`config.mk`:
```
export PLATFORM = asap7
export DESIGN_NAME = tmr_scrub_ctrl_flat
export DESIGN_NICKNAME = d
export VERILOG_FILES = /design/src/rtl/tmr_scrub_if.sv /design/src/rtl/tmr_scrub_ctrl.sv /design/src/flat_wrapper.sv
export SDC_FILE = /design/constraint.sdc
export NUM_CORES = 1
export LEC_CHECK = 0
export ABC_CLOCK_PERIOD_IN_PS = 460
export BUFFER_PORTS_ARGS = -buffer_cell BUFx2_ASAP7_75t_R
export CAP_MARGIN = 20
export CORE_ASPECT_RATIO = 0.75
export CORE_MARGIN = 1
export CORE_UTILIZATION = 60
export CORNER = BC
export CTS_BUF_LIST = BUFx16f_ASAP7_75t_R
export DETAILED_ROUTE_END_ITERATION = 12
export PLACE_DENSITY_LB_ADDON = 0.25
export SYNTH_ARGS = -nofsm -noshare
export SYNTH_HDL_FRONTEND = slang
export SYNTH_SLANG_ARGS = --single-unit
```
`constraint.sdc`:
```
# times in ps, capacitances in fF
create_clock -name clk -period 460 [get_ports clk]
set_clock_uncertainty 20 [all_clocks]
set_input_delay 92 -clock clk [delete_from_list [all_inputs] [get_ports clk]]
set_output_delay 92 -clock clk [all_outputs]
set_load 1 [all_outputs]
```
`src/rtl/tmr_scrub_if.sv`:
```
// Replica-side bus of the TMR scrubbing controller.
// Carries replica outputs in, count enable and load strobes out.
interface tmr_scrub_if #(
    parameter int WIDTH = 8
);
    logic [WIDTH-1:0] q_a;
    logic [WIDTH-1:0] q_b;
    logic [WIDTH-1:0] q_c;
    logic             cnt_en;
    logic             load_a;
    logic             load_b;
    logic             load_c;
    logic [WIDTH-1:0] load_val;

    modport master (
        input  q_a, q_b, q_c,
        output cnt_en, load_a, load_b, load_c, load_val
    );

    modport slave (
        output q_a, q_b, q_c,
        input  cnt_en, load_a, load_b, load_c, load_val
    );
endinterface

```
`src/rtl/tmr_scrub_ctrl.sv`:
```
// Scrubbing controller for a triple-redundant counter.
// Votes the replicas, reloads a single faulty one, retires repeat offenders.
module tmr_scrub_ctrl #(
    parameter int WIDTH    = 8,
    parameter int PERSIST  = 3,
    parameter int ERRCNT_W = 8
) (
    input  logic                clk,
    input  logic                rst,
    input  logic                enable,
    tmr_scrub_if.master         rep,
    output logic [WIDTH-1:0]    q_out,
    output logic                err,
    output logic [ERRCNT_W-1:0] err_cnt,
    output logic [2:0]          fail_mask,
    output logic                uncorrectable
);

    localparam int FCW = $clog2(PERSIST + 1);

    typedef enum logic [1:0] {
        RUN,
        RESYNC,
        HALT
    } state_e;

    state_e                 state_q, state_d;
    logic [WIDTH-1:0]       q_out_q, q_out_d;
    logic [WIDTH-1:0]       load_val_q, load_val_d;
    logic [1:0]             idx_q, idx_d;
    logic                   err_q, err_d;
    logic [ERRCNT_W-1:0]    err_cnt_q, err_cnt_d;
    logic [2:0][FCW-1:0]    fcnt_q, fcnt_d;
    logic [2:0]             fail_mask_q, fail_mask_d;
    logic                   unc_q, unc_d;

    logic [WIDTH-1:0]       maj;
    logic [WIDTH-1:0]       vote;
    logic [2:0]             mis;
    logic                   nomaj;
    logic                   single;
    logic [1:0]             mis_idx;
    logic                   cnt_en_c;
    logic [2:0]             load_c;

    assign maj = (rep.q_a & rep.q_b) | (rep.q_a & rep.q_c) | (rep.q_b & rep.q_c);

    // A retired replica takes no part in the vote and is never reloaded.
    always_comb begin
        vote  = maj;
        mis   = 3'b000;
        nomaj = 1'b0;
        case (fail_mask_q)
            3'b000: begin
                vote  = maj;
                mis   = {rep.q_c != maj, rep.q_b != maj, rep.q_a != maj};
                nomaj = (rep.q_a != rep.q_b) && (rep.q_a != rep.q_c) &&
                        (rep.q_b != rep.q_c);
            end
            3'b001: begin
                vote  = rep.q_b;
                nomaj = rep.q_b != rep.q_c;
            end
            3'b010: begin
                vote  = rep.q_a;
                nomaj = rep.q_a != rep.q_c;
            end
            3'b100: begin
                vote  = rep.q_a;
                nomaj = rep.q_a != rep.q_b;
            end
            default: begin
                vote  = rep.q_a;
                nomaj = 1'b0;
            end
        endcase
    end

    assign single  = !nomaj && (mis != 3'b000);
    assign mis_idx = mis[0] ? 2'd0 : (mis[1] ? 2'd1 : 2'd2);

    always_comb begin
        state_d     = state_q;
        q_out_d     = q_out_q;
        load_val_d  = load_val_q;
        idx_d       = idx_q;
        err_d       = 1'b0;
        err_cnt_d   = err_cnt_q;
        fcnt_d      = fcnt_q;
        fail_mask_d = fail_mask_q;
        unc_d       = unc_q;
        cnt_en_c    = 1'b0;
        load_c      = 3'b000;
        case (state_q)
            RUN: begin
                if (nomaj) begin
                    state_d = HALT;
                    unc_d   = 1'b1;
                end else if (single) begin
                    state_d    = RESYNC;
                    q_out_d    = vote;
                    load_val_d = vote;
                    idx_d      = mis_idx;
                    err_d      = 1'b1;
                    if (err_cnt_q != {ERRCNT_W{1'b1}})
                        err_cnt_d = err_cnt_q + 1'b1;
                    if (fcnt_q[mis_idx] != FCW'(PERSIST))
                        fcnt_d[mis_idx] = fcnt_q[mis_idx] + 1'b1;
                end else begin
                    cnt_en_c = enable;
                    q_out_d  = vote;
                end
            end
            RESYNC: begin
                state_d        = RUN;
                load_c[idx_q]  = 1'b1;
                if (fcnt_q[idx_q] == FCW'(PERSIST))
                    fail_mask_d[idx_q] = 1'b1;
            end
            HALT: begin
                state_d = HALT;
            end
            default: begin
                state_d = RUN;
            end
        endcase
    end

    always_ff @(posedge clk) begin
        if (rst) begin
            state_q     <= RUN;
            q_out_q     <= '0;
            load_val_q  <= '0;
            idx_q       <= 2'd0;
            err_q       <= 1'b0;
            err_cnt_q   <= '0;
            fcnt_q      <= '0;
            fail_mask_q <= 3'b000;
            unc_q       <= 1'b0;
        end else begin
            state_q     <= state_d;
            q_out_q     <= q_out_d;
            load_val_q  <= load_val_d;
            idx_q       <= idx_d;
            err_q       <= err_d;
            err_cnt_q   <= err_cnt_d;
            fcnt_q      <= fcnt_d;
            fail_mask_q <= fail_mask_d;
            unc_q       <= unc_d;
        end
    end

    // Reset overrides the stall/load logic so no strobe escapes during rst.
    assign rep.cnt_en   = cnt_en_c & ~rst;
    assign rep.load_a   = load_c[0] & ~rst;
    assign rep.load_b   = load_c[1] & ~rst;
    assign rep.load_c   = load_c[2] & ~rst;
    assign rep.load_val = load_val_q;

    assign q_out         = q_out_q;
    assign err           = err_q;
    assign err_cnt       = err_cnt_q;
    assign fail_mask     = fail_mask_q;
    assign uncorrectable = unc_q;

endmodule

```
`src/flat_wrapper.sv`:
```
// flat-port wrapper written by rule: the top's interface ports become plain ports
module tmr_scrub_ctrl_flat 
#(
    parameter int WIDTH    = 8,
    parameter int PERSIST  = 3,
    parameter int ERRCNT_W = 8
)
  (clk, rst, enable, q_out, err, err_cnt, fail_mask, uncorrectable, rep_q_a, rep_q_b, rep_q_c, rep_cnt_en, rep_load_a, rep_load_b, rep_load_c, rep_load_val);
  tmr_scrub_if #(.WIDTH(WIDTH)) rep_i ();
  input  logic clk;
  input  logic rst;
  input  logic enable;
  output logic [WIDTH-1:0] q_out;
  output logic err;
  output logic [ERRCNT_W-1:0] err_cnt;
  output logic [2:0] fail_mask;
  output logic uncorrectable;
  input wire logic [$bits(rep_i.q_a)-1:0] rep_q_a;
  input wire logic [$bits(rep_i.q_b)-1:0] rep_q_b;
  input wire logic [$bits(rep_i.q_c)-1:0] rep_q_c;
  output wire logic [$bits(rep_i.cnt_en)-1:0] rep_cnt_en;
  output wire logic [$bits(rep_i.load_a)-1:0] rep_load_a;
  output wire logic [$bits(rep_i.load_b)-1:0] rep_load_b;
  output wire logic [$bits(rep_i.load_c)-1:0] rep_load_c;
  output wire logic [$bits(rep_i.load_val)-1:0] rep_load_val;
  assign rep_i.q_a = rep_q_a;
  assign rep_i.q_b = rep_q_b;
  assign rep_i.q_c = rep_q_c;
  assign rep_cnt_en = rep_i.cnt_en;
  assign rep_load_a = rep_i.load_a;
  assign rep_load_b = rep_i.load_b;
  assign rep_load_c = rep_i.load_c;
  assign rep_load_val = rep_i.load_val;
  tmr_scrub_ctrl #(.WIDTH(WIDTH), .PERSIST(PERSIST), .ERRCNT_W(ERRCNT_W)) u_core (.clk(clk), .rst(rst), .enable(enable), .rep(rep_i), .q_out(q_out), .err(err), .err_cnt(err_cnt), .fail_mask(fail_mask), .uncorrectable(uncorrectable));
endmodule
```
# Yosys cells after proc, flatten, opt, wreduce, memory -nomap -nowiden
# Cells that the tools add are included.
[word_totals] reg_bits=39 inputBits=27 out_inout_bits=33 elab_cells=83
[op_classes] addsub=2 order_cmp=4 n_eq_ne=15 muxes=22 n_bitwise=13 reduce_logical=16
[ops] op="$ne 8x8->1" count=6
[ops] op="$and 8x8->8" count=3
[ops] op="$or 8x8->8" count=2
[ops] op="$pmux 8 s2" count=1
[ops] op="$mux 2" count=7
[ops] op="$add 8x1->8 const B" count=1
[ops] op="$bmux 2 s2" count=2
[ops] op="$ne 8x8->1 const B" count=1
[ops] op="$reduce_and 4->1" count=2
[ops] op="$bwmux 6" count=1
[ops] op="$lt 2x3->1 const B" count=2
[ops] op="$mux 3" count=2
[ops] op="$reduce_and 2->1" count=3
[ops] op="$logic_and 1x1->1" count=5
[ops] op="$mux 1" count=5
[ops] op="$and 1x1->1" count=4
[ops] op="$demux 2 s2" count=1
[ops] op="$eq 2x2->1 const B" count=2
[ops] op="$ge 2x1->1 const B" count=2
[ops] op="$pmux 1 s4" count=1
[ops] op="$pmux 2 s2" count=1
[ops] op="$eq 3x1->1 const B" count=1
[ops] op="$eq 3x2->1 const B" count=1
[ops] op="$eq 3x3->1 const B" count=1
[ops] op="other kinds (13)" count=15

# Longest topological paths before layout
# Gate-level depths: netlist of run 1.
[depth] ltp_word=12 ltp_mapped=10 mapped_depth_nobuf=9

# Worst setup path before layout of run 1
# No wires, ideal clock.
[synth_timing] path_kind="input-to-output" startpoint="input rep_q_a[2]" endpoint="output rep_cnt_en" arrival_ps=256.0 required_time_ps=348.0 slack_ps=92.0 cell_stages=7 path_buffers=0 path_cell_list="XOR2x2 OR4x1 OR5x1 OR4x1 OA21x2 OR5x1 INVx1"
[synth_via] elab_chain_cells=11 word_cells_on_any_way=20 classes_between="eq/ne (5); mux (5); bitwise (5); reduce/logical (5)"
[synth_lines] item="start: declaration" line="flat_wrapper.sv:18" rtl="input wire logic [$bits(rep_i.q_a)-1:0] rep_q_a;"
[synth_lines] item="$and 8x8->8" line="tmr_scrub_ctrl.sv:46" rtl="assign maj = (rep.q_a & rep.q_b) | (rep.q_a & rep.q_c) | (rep.q_b & rep.q_c);"
[synth_lines] item="$or 8x8->8 (2 in series)" line="tmr_scrub_ctrl.sv:46"
[synth_lines] item="$ne 8x8->1" line="tmr_scrub_ctrl.sv:56" rtl="mis = {rep.q_c != maj, rep.q_b != maj, rep.q_a != maj};"
[synth_lines] item="$mux 3" line="tmr_scrub_ctrl.sv:53" rtl="case (fail_mask_q)"
[synth_lines] item="$reduce_bool 3->1" line="tmr_scrub_ctrl.sv:79" rtl="assign single = !nomaj && (mis != 3'b000);"
[synth_lines] item="$logic_and 1x1->1" line="tmr_scrub_ctrl.sv:79"
[synth_lines] item="$mux 1" line="tmr_scrub_ctrl.sv:99" rtl="end else if (single) begin"
[synth_lines] item="$mux 1 (*)" line="tmr_scrub_ctrl.sv:96" rtl="if (nomaj) begin"
[synth_lines] item="$mux 1 (*)" line="tmr_scrub_ctrl.sv:94" rtl="case (state_q)"
[synth_lines] item="$and 1x1->1 (*)" line="tmr_scrub_ctrl.sv:154" rtl="assign rep.cnt_en = cnt_en_c & ~rst;"
[synth_lines] item="end: declaration" line="flat_wrapper.sv:21" rtl="output wire logic [$bits(rep_i.cnt_en)-1:0] rep_cnt_en;"
# Mark *: on every way between the ends. The rest lies on a longest branch, timed or not.

# Worst setup path after layout of run 1
[layout_timing] startpoint="input rep_q_b[2]" endpoint="output rep_cnt_en"
[layout_via] elab_chain_cells=11 word_cells_on_any_way=20 classes_between="eq/ne (5); mux (5); bitwise (5); reduce/logical (5)"
[layout_lines] item="start: declaration" line="flat_wrapper.sv:19" rtl="input wire logic [$bits(rep_i.q_b)-1:0] rep_q_b;"
[layout_lines] item="$and 8x8->8" line="tmr_scrub_ctrl.sv:46"
[layout_lines] item="$or 8x8->8 (2 in series)" line="tmr_scrub_ctrl.sv:46"
[layout_lines] item="$ne 8x8->1" line="tmr_scrub_ctrl.sv:56"
[layout_lines] item="$mux 3" line="tmr_scrub_ctrl.sv:53"
[layout_lines] item="$reduce_bool 3->1" line="tmr_scrub_ctrl.sv:79"
[layout_lines] item="$logic_and 1x1->1" line="tmr_scrub_ctrl.sv:79"
[layout_lines] item="$mux 1" line="tmr_scrub_ctrl.sv:99"
[layout_lines] item="$mux 1 (*)" line="tmr_scrub_ctrl.sv:96"
[layout_lines] item="$mux 1 (*)" line="tmr_scrub_ctrl.sv:94"
[layout_lines] item="$and 1x1->1 (*)" line="tmr_scrub_ctrl.sv:154"
# Marks and branches as above.

==> results of run 1 <==
routing by layer:
layer | global-route usage (%) | up-vias | share of wire (%)
M3 | 17.8 | 300 | 43
M5 | 3.10 | 0 | 3.9
M7 | 0 | - | 0
M6 | 0 | 0 | 0
M2 | 25.6 | 1894 | 38
M1 | - | 1415 | -
M4 | 4.09 | 44 | 16
power breakdown:
part / total (mW) / switching [mW] / leakage, nW / internal [mW]
combinational: 0.0663 / 0.0330 / 26.6 / 0.0333
clock: 0.157 / 0.0556 / 1.74 / 0.101
sequential: 0.131 / 0.000587 / 6.41 / 0.131
sequential cells by signal (all words and copies together) (netlist names):
| register | flops |
|---|---|
| u_core.err | 1 |
| u_core.err_cnt | 8 |
| u_core.fail_mask | 3 |
| u_core.fcnt_q | 6 |
| u_core.idx_q | 2 |
| u_core.q_out | 8 |
| u_core.rep.load_val | 8 |
| u_core.state_q | 2 |
| u_core.uncorrectable | 1 |
worst reg2reg max path, delay by kind of cell (launching register included):
family / cells / stage delay (ps)
AND/OR/NAND/NOR: 4 / 107
flip-flops: 1 / 73
AO/OA/AOI/OAI: 2 / 67
XOR/XNOR: 1 / 29
cell usage in the layout, fill, tap and decap left out:
cell type	netlist	final
AND4x1	9	9
AND2x2	7	7
OA33x2	1	1
OA211x2	25	25
NAND3x1	2	2
OA22x2	2	2
OA21x2	12	12
AOI21x1	5	5
BUFx16f	0	5
INVx1	66	66
AND3x1	30	30
INVx2	2	4
OR5x1	3	3
XNOR2x2	18	18
AO32x1	8	8
OR4x1	8	8
INVx3	0	1
NAND2x1	30	30
AO222x2	8	8
OR3x1	39	39
AO21x1	14	14
AND2x6	1	1
OAI21x1	4	4
BUFx3	1	2
DFFHQNx1	39	39
OR2x2	1	1
AOI211x1	1	1
XOR2x2	8	8
AND5x1	2	2
BUFx2	12	59
NOR2x1	10	10
NAND2x2	4	4
stage by stage:
stage               power (mW)  hold WS (ps)  area [um^2]  instances
global placement         0.200          22.7         47.5        472
finish                   0.354          24.4         49.3        480
floorplan                0.184          21.1         42.8        374
global route             0.361          25.7         49.3        480
CTS                      0.354          24.2         49.3        480
detailed placement       0.200          22.8         47.5        472
worst paths after layout:
| path | start | end | slack, ps | cells past startpoint |
|---|---|---|---|---|
| worst max-delay path | rep_q_b[2] | rep_cnt_en | 48 | 9 |
| worst min register to register | u_core.err_cnt[6] | u_core.err_cnt[6] | 24 | 1 |
| worst min-delay path | u_core.err_cnt[6] | u_core.err_cnt[6] | 24 | 1 |
| worst max register to register | u_core.fail_mask[2] | u_core.err_cnt[3] | 154 | 7 |
cells by family after synthesis:
family / synth area share (%)
xor+xnor: 9.75
compound gates: 21.9
flops: 26.6
simple gates: 31.9
buf+inv: 9.89
cell type report:
class	count	area [um^2]	share of cell area, %
sequential	39	11.4	23.1
inverter	68	3.00	6.09
tap	52	1.52	3.07
clock inverter	3	0.190	0.384
clock buffer	5	1.60	3.25
timing repair buffer	61	4.48	9.07
multi-input combinational	252	27.2	55.1
==> results.py, run 1 <==
metrics = {
    "global_routing": {
        "grt_first_pass_wirelength_mm": 1.47,
        "gr-total-overflow": 0,
        "grt_max_degree": 30,
        "first_global_vias": 3192,
        "grtUsageTotal_pct": 10.3,
    },
    "clocking": {
        "cts_tree": "built",
        "clockRootBuffer": "BUFx16f",
        "numCtsBuffers": 5,
        "post_cts_resized": 0,
        "cts_hold_buf": 0,
        "insertion_delay_ps": 32,
        "clkTransAtPathRegs_ps": 8,
        "htree_levels": 2,
        "cts_buffer_depth": 2,
        "cts_sinks": 39,
        "postCtsSetupRepairBufs": 0,
    },
    "synth": {
        "synth_common_cells": "INVx1 (66), DFFHQNx1 (39), OR3x1 (39), AND3x1 (30), NAND2x1 (30)",
        "yosysTopAreaCell": "DFFHQNx1",
        "synth_top_area_share_pct": 26.6,
        "ys_warn_count": 1,
        "synth_most_common_cell": "INVx1",
        "synthCells": 374,
        "syn_area_per_cell_um2": 0.114,
        "synth.distinct_cells": 32,
        "ys_seq_area_share_pct": 26.6,
        "synthTopCellsByArea": "DFFHQNx1 (27%), OR3x1 (8.0%), OA211x2 (6.8%)",
        "async_flop_share_pct": 0,
        "syn_area_um2": 42.8,
        "synth-main-ff-cell": "DFFHQNx1",
        "ys_seq_elements": 39,
        "syn_nets": 401,
    },
    "setup_path": {
        "path_cells": "BUFx2, XOR2x2, OR4x1, OR5x1, OR4x1, OA21x2, OR5x1, INVx1, BUFx2",
        "slowest_stage": "OR5x1",
        "cp_top_family": "simple AND/OR/NAND/NOR gates",
        "crit_type": "primary input to primary output",
        "worstPathArrival_ps": 300,
        "critPathCaptureType": "primary output",
        "cp_max_fo": 6,
        "cp_num_buf_inv": 3,
        "critical-path-max-stage-delay_ps": 37,
        "startpoint_type": "primary input",
        "worstPathRequired_ps": 348,
    },
    "sta": {
        "final.setup.tns_ps": 0,
        "fin_crit_sh_pct": 89.6,
        "maxSlewViolCount": 0,
        "min_period_ps": 412,
        "max_freq_ghz": 2.43,
        "worst_slew_pin_slew_ps": 88.7,
        "setup_slack_ps": 47.7,
        "setup-violations-final": 0,
        "finalHoldViolations": 0,
        "rsz0062_at_grt": "false",
        "slew_headroom_pct": 72.3,
    },
    "detailed_routing": {
        "dr_wl_m3_um": 396,
        "viasPerCell": 7.61,
        "ant_nets": 0,
        "drt-pass1-iter-count": 4,
        "drcViolationCount": 0,
        "routed_wl_um": 931,
        "wl_m2_um": 352,
        "dr.first_iter.drc_count": 59,
        "m4_length_um": 145,
        "vias": 3653,
        "post_drt_wl_per_cell_um": 1.94,
    },
    "floorplan": {
        "dieArea_um2": 109,
        "rows": 26,
        "die_y_um": 9.31,
        "core_area_um2": 68.2,
        "start_util_pct": 62.7,
        "die_x_um": 11.7,
        "pin_count": 60,
    },
    "cells_and_area": {
        "fill_cells": 365,
        "postLayoutCoreUtil_pct": 72.3,
        "final_nets": 454,
        "drive_gt1_share_pct": 36.9,
        "area_delta_synth_final_pct": 15.3,
        "diodes": 0,
    },
    "outcome": {
        "status": "complete, no violations",
    },
    "place": {
        "portBuffers": 59,
        "pre_cts_ws_ps": 51.0,
        "routabilityCongestion": 0.598,
        "dp_hpwl_um": 725,
    },
    "power_and_ir_drop": {
        "ir_drop_v": 0.00326,
        "cellPowerDensity_nw_per_um2": 7190,
        "power.leakage_nw": 34.8,
    },
    "job": {
        "maxCapViolCount": 0,
    },
    "min_path": {
        "holdCritPathClass": "flip-flop to flip-flop",
    },
}
(Power assumes the default switching activity.)
==> run 2: changes to the inputs <==
CORE_MARGIN = 1.5   (was 1)
CORE_UTILIZATION = 45   (was 60)
==> results.py, run 2 (synthesized netlist as in run 1, its figures left out) <==
metrics = {
    "outcome": {
        "status": "complete, no violations",
    },
    "detailed_routing": {
        "ant_nets": 0,
        "dr.first_iter.drc_count": 72,
        "drt-pass1-iter-count": 4,
        "vias": 3601,
        "post_drt_wl_per_cell_um": 2.04,
        "routed_wl_um": 994,
        "viasPerCell": 7.38,
        "drcViolationCount": 0,
    },
    "power_and_ir_drop": {
        "cellPowerDensity_nw_per_um2": 7110,
        "power.leakage_nw": 34.7,
        "ir_drop_v": 0.00440,
    },
    "sta": {
        "worst_slew_pin_slew_ps": 102,
        "final.setup.tns_ps": 0,
        "max_freq_ghz": 2.44,
        "maxSlewViolCount": 0,
        "fin_crit_sh_pct": 89.2,
        "rsz0062_at_grt": "false",
        "finalHoldViolations": 0,
        "min_period_ps": 410,
        "setup-violations-final": 0,
        "slew_headroom_pct": 68.2,
    },
    "setup_path": {
        "crit_type": "primary input to primary output",
        "critPathCaptureType": "primary output",
        "worstPathArrival_ps": 298,
        "cp_max_fo": 6,
        "worstPathRequired_ps": 348,
        "startpoint_type": "primary input",
    },
    "clocking": {
        "insertion_delay_ps": 32,
        "postCtsSetupRepairBufs": 0,
        "post_cts_resized": 0,
        "htree_levels": 2,
        "numCtsBuffers": 5,
        "cts_tree": "built",
        "clkTransAtPathRegs_ps": 8,
        "cts_sinks": 39,
        "cts_hold_buf": 0,
        "cts_buffer_depth": 2,
        "clockRootBuffer": "BUFx16f",
    },
    "cells_and_area": {
        "area_delta_synth_final_pct": 15.8,
        "final_nets": 454,
        "drive_gt1_share_pct": 36.7,
        "multiInputGateArea_um2": 27.2,
        "fill_cells": 489,
        "final_common_cell": "INVx1",
        "diodes": 0,
        "seqCellArea_um2": 11.4,
        "postLayoutCoreUtil_pct": 54.4,
        "layout_common_cells": "INVx1 (67), BUFx2 (59), OR3x1 (39), DFFHQNx1 (39)",
    },
    "place": {
        "dp_hpwl_um": 770,
        "portBuffers": 59,
        "routabilityCongestion": 0.548,
    },
    "job": {
        "maxCapViolCount": 0,
    },
    "floorplan": {
        "pin_count": 60,
        "rows": 30,
        "die_x_um": 14.3,
        "core_area_um2": 91.0,
        "start_util_pct": 47.0,
        "dieArea_um2": 163,
        "die_y_um": 11.4,
    },
    "global_routing": {
        "grtUsageTotal_pct": 7.23,
        "first_global_vias": 3212,
        "grt_first_pass_wirelength_mm": 1.57,
        "grt_max_degree": 28,
        "grtUsagem2_pct": 17.4,
        "grt_use_m3_pct": 12.9,
        "grt_busiest_layer": "M2",
        "grt_use_m4_pct": 3.03,
        "gr-total-overflow": 0,
    },
    "min_path": {
        "holdCritPathClass": "flip-flop to flip-flop",
    },
}
==> run 2: changes by cell type in the layout (fill, tap and decap cells not counted) <==
cell / before / now
INVx3: 1 / 0
INVx1: 66 / 67
==> run 2: per-layer routing <==
metal,wire [um],vias to the layer above,part of all wire (%)
M3,441,220,44
M2,409,1924,41
M4,108,42,11
M6,0,0,0
M1,-,1415,-
M7,0,-,0
M5,36,0,3.6
==> run 2: path summary, 6_finish.rpt <==
path | startpoint | end | slack [ps] | depth (start not counted)
worst min register to register | u_core.err_cnt[6] | u_core.err_cnt[6] | 24 | 1
worst max register to register | u_core.fail_mask[2] | u_core.err_cnt[3] | 147 | 7
worst min-delay path | u_core.err_cnt[6] | u_core.err_cnt[6] | 24 | 1
worst max-delay path | rep_q_b[2] | rep_cnt_en | 50 | 9
==> run 2: worst max-delay path, cell delays in order <==
cell and delay, ps:
BUFx2 17, XOR2x2 22, OR4x1 27, OR5x1 37, OR4x1 28, OA21x2 21, OR5x1 32, INVx1 7
BUFx2 14
==> run 2: power breakdown <==
group	internal (mW)	total, mW	switching (mW)
sequential	0.131	0.131	0.000541
clock	0.101	0.154	0.0536
combinational	0.0334	0.0668	0.0334
total	0.265	0.352	0.0875
==> run 2: cell type report <==
| class | instances | area share [%] |
|---|---|---|
| Multi-Input combinational cell | 252 | 54.8 |
| Sequential cell | 39 | 23.0 |
| Timing Repair Buffer | 61 | 9.04 |
| Inverter | 68 | 6.06 |
| Tap cell | 60 | 3.53 |
| Clock buffer | 5 | 3.24 |
| Clock inverter | 3 | 0.324 |
==> run 2: metrics by stage <==
step	setup WS, ps	area [um^2]	cells	power (mW)	hold slack, ps
2_1_floorplan	92.0	42.8	374	0.184	21.1
3_3_place_gp	53.1	47.8	480	0.200	22.6
3_5_place_dp	51.4	47.8	480	0.201	23.1
4_1_cts	50.9	49.5	488	0.353	23.8
5_1_grt	45.6	49.5	488	0.360	25.5
6_report	49.6	49.5	488	0.352	23.7
==> run 3: changes to the inputs <==
BUFFER_PORTS_ARGS = -buffer_cell BUFx4_ASAP7_75t_R   (was -buffer_cell BUFx2_ASAP7_75t_R)
==> results.py, run 3 (synthesized netlist as in run 1, its figures left out) <==
metrics = {
    "power_and_ir_drop": {
        "power_frac_seq_pct": 36.8,
        "swShare_pct": 24.7,
        "clock_power_share_pct": 43.5,
        "combPwrFrac_pct": 19.7,
        "ir_drop_v": 0.00463,
        "cellPowerDensity_nw_per_um2": 6960,
        "power.leakage_nw": 36.8,
        "p_sw_uw": 88.2,
        "p_int_uw": 268,
    },
    "setup_path": {
        "r2r-start": "u_core.fail_mask[2]",
        "startpoint_type": "primary input",
        "worstPathRequired_ps": 348,
        "worstPathArrival_ps": 304,
        "crit_type": "primary input to primary output",
        "cp_max_fo": 6,
        "critPathCaptureType": "primary output",
        "cp-startpoint": "rep_q_b[2]",
    },
    "sta": {
        "final.setup.tns_ps": 0,
        "worst_slew_pin_slew_ps": 98.1,
        "max_freq_ghz": 2.41,
        "min_period_ps": 416,
        "setup-violations-final": 0,
        "rsz0062_at_grt": "false",
        "maxSlewViolCount": 0,
        "fin_crit_sh_pct": 90.4,
        "slew_headroom_pct": 69.3,
        "finalHoldViolations": 0,
    },
    "min_path": {
        "holdCritPathClass": "flip-flop to flip-flop",
        "min_from": "u_core.err_cnt[6]",
    },
    "detailed_routing": {
        "post_drt_wl_per_cell_um": 2.02,
        "routed_wl_um": 984,
        "wl_m2_um": 400,
        "m4_length_um": 119,
        "viasPerCell": 7.34,
        "vias": 3584,
        "dr.first_iter.drc_count": 118,
        "drt-pass1-iter-count": 4,
        "ant_nets": 0,
        "drcViolationCount": 0,
        "maxUsedRoutingLayer": "M5",
        "dr_wl_m3_um": 427,
    },
    "global_routing": {
        "grt_first_pass_wirelength_mm": 1.56,
        "grt_max_degree": 28,
        "first_global_vias": 3178,
        "grtUsageTotal_pct": 7.21,
        "gr-total-overflow": 0,
    },
    "floorplan": {
        "dieArea_um2": 163,
        "start_util_pct": 47.0,
        "rows": 30,
        "die_x_um": 14.3,
        "pin_count": 60,
        "core_area_um2": 91.0,
        "die_y_um": 11.4,
    },
    "clocking": {
        "cts_tree": "built",
        "htree_levels": 2,
        "post_cts_resized": 0,
        "cts_buffer_depth": 2,
        "clkTransAtPathRegs_ps": 9,
        "insertion_delay_ps": 32,
        "postCtsSetupRepairBufs": 0,
        "clockRootBuffer": "BUFx16f",
        "numCtsBuffers": 5,
        "cts_sinks": 39,
        "cts_hold_buf": 0,
    },
    "cells_and_area": {
        "layout_common_cells": "INVx1 (67), BUFx4 (59), OR3x1 (39), DFFHQNx1 (39)",
        "fill_cells": 493,
        "drive_gt1_share_pct": 36.7,
        "final_common_cell": "INVx1",
        "stdcell_area_um2": 51.2,
        "final_nets": 454,
        "diodes": 0,
        "area_delta_synth_final_pct": 19.8,
    },
    "place": {
        "place_area_um2": 49.5,
        "portBuffers": 59,
        "dp_hpwl_um": 764,
        "routabilityCongestion": 0.546,
    },
    "job": {
        "maxCapViolCount": 0,
    },
    "outcome": {
        "status": "complete, no violations",
    },
}
-- run 3: cell count changes in the layout (fill, tap and decap cells not counted) --
cell   change
BUFx2     -59
BUFx4     +59
-- run 3: path summary, 6_finish.rpt --
path	endpoint	slack, ps	cells past startpoint
setup / recovery	rep_cnt_en	44	9
hold / removal	u_core.err_cnt[6]	23	1
setup reg to reg	u_core.err_cnt[4]	152	7
hold reg to reg	u_core.err_cnt[6]	23	1
-- run 3: power groups by stage --
stage          clock network (mW)  registers, mW  logic, mW
2_1_floorplan                   0          0.134     0.0497
3_3_place_gp                    0          0.134     0.0694
3_5_place_dp                    0          0.134     0.0697
4_1_cts                     0.156          0.131     0.0699
5_1_grt                     0.160          0.131     0.0725
6_report                    0.155          0.131     0.0701
-- run 3: per-stage QoR --
stage	hold slack, ps	worst slack (ps)	util (%)	total power, mW	cells
finish	23.0	44.3	56.3	0.357	488
global route	24.4	38.6	56.3	0.364	488
CTS	23.3	45.8	56.3	0.357	488
detailed placement	22.6	46.2	54.4	0.204	480
global placement	22.7	48.7	54.4	0.204	480
floorplan	21.1	92.0	-	0.184	374
-- run 3: worst max-delay path: stages --
cell    delay, ps
BUFx4          19
XOR2x2         21
OR4x1          27
OR5x1          37
OR4x1          28
OA21x2         21
OR5x1          33
INVx1           7
BUFx4          17
-- run 3: per-layer routing --
metal  global-route usage (%)  vias up
M7                          0        -
M6                          0        0
M5                       1.93        0
M4                       3.03       47
M3                       12.7      251
M2                       17.6     1871
M1                          -     1415
-- run 3: final cells by class --
| class | count | area (um^2) | area share, % |
|---|---|---|---|
| clock buffer | 5 | 1.60 | 3.13 |
| clock inverter | 3 | 0.160 | 0.313 |
| inverter | 68 | 3.00 | 5.86 |
| multi-input combinational | 252 | 27.2 | 53.0 |
| sequential | 39 | 11.4 | 22.2 |
| tap | 60 | 1.75 | 3.41 |
| timing repair buffer | 61 | 6.20 | 12.1 |
